--- config.mk ---
export PLATFORM = ihp-sg13g2
export DESIGN_NAME = console_tx_region
export DESIGN_NICKNAME = d
export VERILOG_FILES = /design/src/rtl/console_tx_region_pkg.sv /design/src/rtl/console_tx_serializer.sv /design/src/rtl/console_tx_region.sv
export SDC_FILE = /design/constraint.sdc
export NUM_CORES = 1
export LEC_CHECK = 0
export BUFFER_PORTS_ARGS = -buffer_cell sg13g2_buf_2
export CAP_MARGIN = 20
export CORE_MARGIN = 22
export CORE_UTILIZATION = 30
export CTS_CLUSTER_DIAMETER = 100
export DETAILED_ROUTE_END_ITERATION = 8
export PLACE_DENSITY = 0.58
export SLEW_MARGIN = 10
export SYNTH_ARGS = -nofsm -noshare
export SYNTH_HDL_FRONTEND = slang
export SYNTH_SLANG_ARGS = --single-unit
--- constraint.sdc ---
create_clock -name clk -period 1.6 [get_ports clk]
set_input_delay 0.08 -clock clk [delete_from_list [all_inputs] [get_ports clk]]
set_output_delay 0.08 -clock clk [all_outputs]
set_load 0.01 [all_outputs]
--- src/rtl/console_tx_region_pkg.sv ---
// Shared types and register map for the console TX region.
// Optional 8E1 framing is enabled by defining CONSOLE_PARITY_EN.
package console_tx_region_pkg;

   typedef enum logic [2:0] {
      IDLE,
      START,
      DATA,
      PARITY,
      STOP
   } console_state_e;

   localparam logic [3:0] CONSOLE_TXDATA  = 4'h0;
   localparam logic [3:0] CONSOLE_STATUS  = 4'h4;
   localparam logic [3:0] CONSOLE_BAUDDIV = 4'h8;

   localparam int unsigned STATUS_FULL_BIT  = 0;
   localparam int unsigned STATUS_EMPTY_BIT = 1;
   localparam int unsigned STATUS_BUSY_BIT  = 2;
   localparam int unsigned STATUS_OVF_BIT   = 3;
   localparam int unsigned STATUS_COUNT_LSB = 8;

   // A divider of zero would stall the serialiser, so it is stored as one.
   function automatic logic [15:0] sanitizeDiv(input logic [15:0] d);
      return (d == 16'd0) ? 16'd1 : d;
   endfunction

endpackage

--- src/rtl/console_tx_serializer.sv ---
// UART transmit serialiser: start, 8 data bits LSB first, optional even parity
// (CONSOLE_PARITY_EN), stop. Accepts a new byte in IDLE or on the last STOP cycle.
module console_tx_serializer
   import console_tx_region_pkg::*;
(
   input  logic        clk,
   input  logic        rst_n,
   input  logic        byteValid,
   input  logic [7:0]  byteData,
   input  logic [15:0] baudDiv,
   output logic        byteReady,
   output logic        tx,
   output logic        busy
);

   console_state_e state, stateNext;
   logic [15:0] baudCnt, baudCntNext;
   logic [15:0] divLat, divLatNext;
   logic [2:0]  bitCnt, bitCntNext;
   logic [7:0]  shiftReg, shiftNext;
   logic        txReg, txNext;
   logic        bitEnd;
   logic        load;
`ifdef CONSOLE_PARITY_EN
   logic        parityBit, parityNext;
`endif

   assign bitEnd    = (baudCnt == 16'd0);
   assign byteReady = (state == IDLE) || ((state == STOP) && bitEnd);
   assign load      = byteValid && byteReady;
   assign tx        = txReg;
   assign busy      = (state != IDLE);

   // Next-state, counters and registered line level; a load overrides everything.
   always_comb begin
      stateNext   = state;
      baudCntNext = bitEnd ? 16'd0 : baudCnt - 16'd1;
      divLatNext  = divLat;
      bitCntNext  = bitCnt;
      shiftNext   = shiftReg;
      txNext      = txReg;
`ifdef CONSOLE_PARITY_EN
      parityNext  = parityBit;
`endif
      case (state)
         IDLE: txNext = 1'b1;
         START: if (bitEnd) begin
            stateNext   = DATA;
            txNext      = shiftReg[0];
            baudCntNext = divLat - 16'd1;
            bitCntNext  = 3'd0;
         end
         DATA: if (bitEnd) begin
            baudCntNext = divLat - 16'd1;
            if (bitCnt == 3'd7) begin
`ifdef CONSOLE_PARITY_EN
               stateNext = PARITY;
               txNext    = parityBit;
`else
               stateNext = STOP;
               txNext    = 1'b1;
`endif
            end else begin
               shiftNext  = {1'b0, shiftReg[7:1]};
               txNext     = shiftReg[1];
               bitCntNext = bitCnt + 3'd1;
            end
         end
         PARITY: if (bitEnd) begin
            stateNext   = STOP;
            txNext      = 1'b1;
            baudCntNext = divLat - 16'd1;
         end
         STOP: if (bitEnd) begin
            stateNext = IDLE;
            txNext    = 1'b1;
         end
         default: begin
            stateNext = IDLE;
            txNext    = 1'b1;
         end
      endcase
      if (load) begin
         stateNext   = START;
         txNext      = 1'b0;
         shiftNext   = byteData;
         divLatNext  = baudDiv;
         baudCntNext = baudDiv - 16'd1;
         bitCntNext  = 3'd0;
`ifdef CONSOLE_PARITY_EN
         parityNext  = ^byteData;
`endif
      end
   end

   // State registers; reset aborts any frame and forces the line high.
   always_ff @(posedge clk or negedge rst_n) begin
      if (!rst_n) begin
         state    <= IDLE;
         baudCnt  <= '0;
         divLat   <= 16'd1;
         bitCnt   <= '0;
         shiftReg <= '0;
         txReg    <= 1'b1;
`ifdef CONSOLE_PARITY_EN
         parityBit <= 1'b0;
`endif
      end else begin
         state    <= stateNext;
         baudCnt  <= baudCntNext;
         divLat   <= divLatNext;
         bitCnt   <= bitCntNext;
         shiftReg <= shiftNext;
         txReg    <= txNext;
`ifdef CONSOLE_PARITY_EN
         parityBit <= parityNext;
`endif
      end
   end

endmodule

--- src/rtl/console_tx_region.sv ---
// Memory-mapped console: TX FIFO, register decode and sticky overflow flag,
// feeding console_tx_serializer. Define CONSOLE_PARITY_EN for 8E1 frames.
module console_tx_region
   import console_tx_region_pkg::*;
#(
   parameter int unsigned FIFO_DEPTH     = 16,
   parameter logic [15:0] BAUD_DIV_RESET = 16'd434
) (
   input  logic        clk,
   input  logic        reset,
   input  logic        bus_sel,
   input  logic        bus_we,
   input  logic [3:0]  bus_addr,
   input  logic [31:0] bus_wdata,
   output logic [31:0] bus_rdata,
   output logic        tx_o,
   output logic        tx_busy_o
);

   localparam int unsigned PW = $clog2(FIFO_DEPTH);
   localparam logic [PW:0] DEPTH_CNT = FIFO_DEPTH[PW:0];

   logic [7:0]    fifoMem [FIFO_DEPTH];
   logic [PW-1:0] wrPtr, rdPtr;
   logic [PW:0]   count;
   logic          overflow;
   logic [15:0]   baudDiv;
   logic [3:0]    regOff;
   logic          wrTx, wrStatus, wrBaud;
   logic          full, empty, doPush, doPop, popReady;
   logic          unusedBits;

   assign regOff   = {bus_addr[3:2], 2'b00};
   assign wrTx     = bus_sel && bus_we && (regOff == CONSOLE_TXDATA);
   assign wrStatus = bus_sel && bus_we && (regOff == CONSOLE_STATUS);
   assign wrBaud   = bus_sel && bus_we && (regOff == CONSOLE_BAUDDIV);
   assign full     = (count == DEPTH_CNT);
   assign empty    = (count == '0);
   assign doPush   = wrTx && !full;
   assign doPop    = popReady && !empty;
   assign unusedBits = ^{bus_addr[1:0], bus_wdata[31:16]};

   // FIFO storage needs no reset; only pointers and count define validity.
   always_ff @(posedge clk) begin
      if (doPush) fifoMem[wrPtr] <= bus_wdata[7:0];
   end

   // Pointers, count, overflow flag and divider register.
   always_ff @(posedge clk or negedge reset) begin
      if (!reset) begin
         wrPtr    <= '0;
         rdPtr    <= '0;
         count    <= '0;
         overflow <= 1'b0;
         baudDiv  <= BAUD_DIV_RESET;
      end else begin
         if (doPush) wrPtr <= wrPtr + 1'b1;
         if (doPop)  rdPtr <= rdPtr + 1'b1;
         if (doPush && !doPop)      count <= count + 1'b1;
         else if (doPop && !doPush) count <= count - 1'b1;
         if (wrTx && full)                                overflow <= 1'b1;
         else if (wrStatus && bus_wdata[STATUS_OVF_BIT]) overflow <= 1'b0;
         if (wrBaud) baudDiv <= sanitizeDiv(bus_wdata[15:0]);
      end
   end

   // Combinational read mux; zero when the region is not selected.
   always_comb begin
      bus_rdata = '0;
      if (bus_sel) begin
         case (regOff)
            CONSOLE_STATUS: begin
               bus_rdata[STATUS_FULL_BIT]  = full;
               bus_rdata[STATUS_EMPTY_BIT] = empty;
               bus_rdata[STATUS_BUSY_BIT]  = tx_busy_o;
               bus_rdata[STATUS_OVF_BIT]   = overflow;
               bus_rdata[STATUS_COUNT_LSB +: PW+1] = count;
            end
            CONSOLE_BAUDDIV: bus_rdata[15:0] = baudDiv;
            default: bus_rdata = '0;
         endcase
      end
   end

   console_tx_serializer u_ser (
      .clk       (clk),
      .rst_n     (reset),
      .byteValid (!empty),
      .byteData  (fifoMem[rdPtr]),
      .baudDiv   (baudDiv),
      .byteReady (popReady),
      .tx        (tx_o),
      .busy      (tx_busy_o)
   );

endmodule

==> results.yml <==
outcome:
  outcome: "finished, final reports clean"
critical_path:
  r2r_slack_ns: 0.11
  path_delay_family: "simple AND/OR/NAND/NOR gates"
  worstPathRequired_ns: 1.77
  arrival_ns: 1.66
  regToRegStartpoint: "count[3]"
  path_cells: "nor4_1 > nand2_2 > nand3_1 > nor2_1 > buf_1 > nand2_1 > mux2_1"
  cp_slowest_cell: "nand2_1"
  startpoint: "count[3]"
  critical_path_class: "reg2reg"
  cpPeakStageDelay_ns: 0.31
  crit_end: "fifoMem[9][5]"
  cp-end-kind: "register"
  path_depth: 7
  worst-path-max-fanout: 8
  crit_buf_inv: 1
  reg2reg_to: "fifoMem[9][5]"
  start_kind: "register"
  reg2reg_depth: 7
finish:
  final_nets: 1166
  postLayoutCoreUtil_pct: 35.0
  stdcell_area_mm2: 0.0218
  area_growth_pct: 16.2
  drive_gt1_share_pct: 10.1
  n_antenna_cell: 0
  fin_cells: 1127
cts:
  cts_max_path_buffers: 3
  clock_latency_ns: 0.30
  numClockSinks: 205
  path_clk_slew_ns: 0.03
  cts_root_buf: "buf_8"
  cts_max_level: 2
  numCtsBuffers: 31
  cts_tree: "built"
placed_design:
  dp_hpwl_mm: 25.7
  port_buffers: 39
  placed_area_mm2: 0.0201
  routabilityCongestion: 0.469
  place_ws_ns: 0.00774
  placedCellCount: 1079
synth:
  synth-seq-cells: 205
  synth_warnings: 1
  syn_inst: 894
  synth.cell_area_mm2: 0.0188
  ys_types: 36
  synth.avg_cell_area_um2: 21.0
  yosysSeqAreaShare_pct: 53.5
  ys.flop_type: "dfrbpq_1"
global_routing:
  overflow: 0
  grt_usage_pct: 5.18
  grt_max_degree: 9
  first_global_vias: 7474
  grt_pass1_wl_mm: 52.4
  grt_antenna_before_repair: 0
timing:
  worst_pin_slew_ns: 0.402
  skew_ns: 0.00834
  fin_crit_ns: 1.49
  drv_fanout: 0
  fin_hold_ws_ns: 0.00877
  setup_viol: 0
  maxSlewViolCount: 0
  rsz0062_at_grt: "false"
  max_freq_mhz: 672
  finalCritPeriodShare_pct: 93.0
  worst_slack_ns: 0.112
  final_hold_viol_count: 0
  max_slew_margin_pct: 84.0
  setup_tns_ns: 0
route:
  viasPerCell: 6.07
  drc: 0
  drt_iter0_markers: 285
  first_pass_iters: 4
  dr_total_vias: 6846
  final_antenna_net_count: 0
  wl_per_cell_um: 30.3
  wl_mm: 34.2
floorplanning:
  ios: 74
  rows: 66
  nWellTaps: 0
  initial_core_util_pct: 30.1
  die_height_um: 294
  die_x_um: 294
  die_area_mm2: 0.0866
  core_mm2: 0.0624
pwr:
  leakage_nw: 2660
  power.density_mw_per_mm2: 726
  ir_worst_vdd_v: 0.0170
  finalPower_mw: 15.8
worst_hold_path:
  min_path_type: "in2reg"
job:
  maxCapViolCount: 0
## power by group
| part | internal [mW] | switching [mW] |
|---|---|---|
| logic | 1.47 | 1.10 |
| clock network | 2.80 | 1.48 |
| registers | 8.45 | 0.529 |
| total | 12.7 | 3.11 |
## cells in the mapped netlist (5+ instances only)
cell type / n / area, µm²
nor2_1: 41 / 298
mux2_1: 150 / 2720
o21ai_1: 47 / 426
a21oi_1: 33 / 299
and2_1: 15 / 136
mux4_1: 32 / 1220
nand2b_1: 9 / 81.6
inv_1: 15 / 81.6
xor2_1: 21 / 305
nand3_1: 25 / 227
buf_2: 20 / 181
nand2_1: 42 / 305
a21o_1: 8 / 102
nor3_1: 17 / 154
a22oi_1: 32 / 347
buf_1: 80 / 581
nor2b_1: 31 / 281
xnor2_1: 22 / 319
dfrbpq_1: 205 / 10000
nand4_1: 5 / 54.4
nor4_1: 8 / 87.1
## placed cells by master, fill, tap and decap left out, types with 31 or more instances in the layout
cell,netlist,routed
a22oi_1,32,32
nand2_1,42,37
o21ai_1,47,47
tiehi,1,128
dfrbpq_1,205,205
buf_2,20,59
nor2b_1,31,31
mux2_1,150,150
mux4_1,32,32
a21oi_1,33,33
buf_1,80,87
nor2_1,41,40
## worst reg2reg max path, delay by kind of cell (launching register included)
family | cells | stage delay (ns)
flops | 1 | 0.21
mux | 1 | 0.21
simple gates | 5 | 0.81
buf+inv | 1 | 0.15
## layer usage
layer | share of wire [%] | global-route usage, % | up-vias | wire length, µm
Metal5 | 0.15 | 0 | - | 53
Metal4 | 1.4 | 0.0603 | 2 | 487
Metal3 | 47 | 8.91 | 56 | 15900
Metal2 | 52 | 12.1 | 3145 | 17700
Metal1 | - | - | 3643 | -
## worst min-delay path by stage
| stage | startpoint | end | slack [ns] | depth (start not counted) |
|---|---|---|---|---|
| final | bus_wdata[7] | baudDiv[7] | 0.009 | 2 |
| after floorplan | bus_wdata[8] | baudDiv[8] | 0.15 | 1 |
| after CTS | bus_wdata[7] | baudDiv[7] | 0.005 | 2 |
| after detailed placement | bus_wdata[8] | baudDiv[8] | 0.25 | 2 |
| after global placement | bus_wdata[8] | baudDiv[8] | 0.24 | 2 |
| after global routing | bus_wdata[7] | baudDiv[7] | 0.0005 | 2 |
## repair_timing
action | 4_1_cts | 5_1_grt
setup buffers | 0 | 3
hold buffers | 11 | 0
endpoints found under the hold margin | 12 | 0
setup endpoints to repair | 0 | 80
gates resized for setup | 0 | 8
## cell families after synthesis
family | count (synthesis) | share of synthesized area (%)
xor+xnor | 43 | 3.32
buf+inv | 123 | 5.47
flops | 205 | 53.5
mux | 182 | 21.0
other cells | 2 | 0.0773
compound gates | 124 | 6.56
simple gates | 215 | 10.1
## sequential cells by signal (all words and copies together), names as in the netlist
signal,count
fifoMem,128
baudDiv,16
u_ser.baudCnt,16
u_ser.divLat,16
u_ser.shiftReg,8
count,5
rdPtr,4
wrPtr,4
u_ser.bitCnt,3
u_ser.state,3
overflow,1
u_ser.tx,1
## cell type report
cell class	count	area, µm²
sequential	205	10000
fill	3909	40600
tie	144	1050
multi-input combinational	564	7720
timing repair buffer	165	1510
inverter	15	81.6
clock buffer	34	1410
Note: power is estimated with default switching activity, not from simulation.
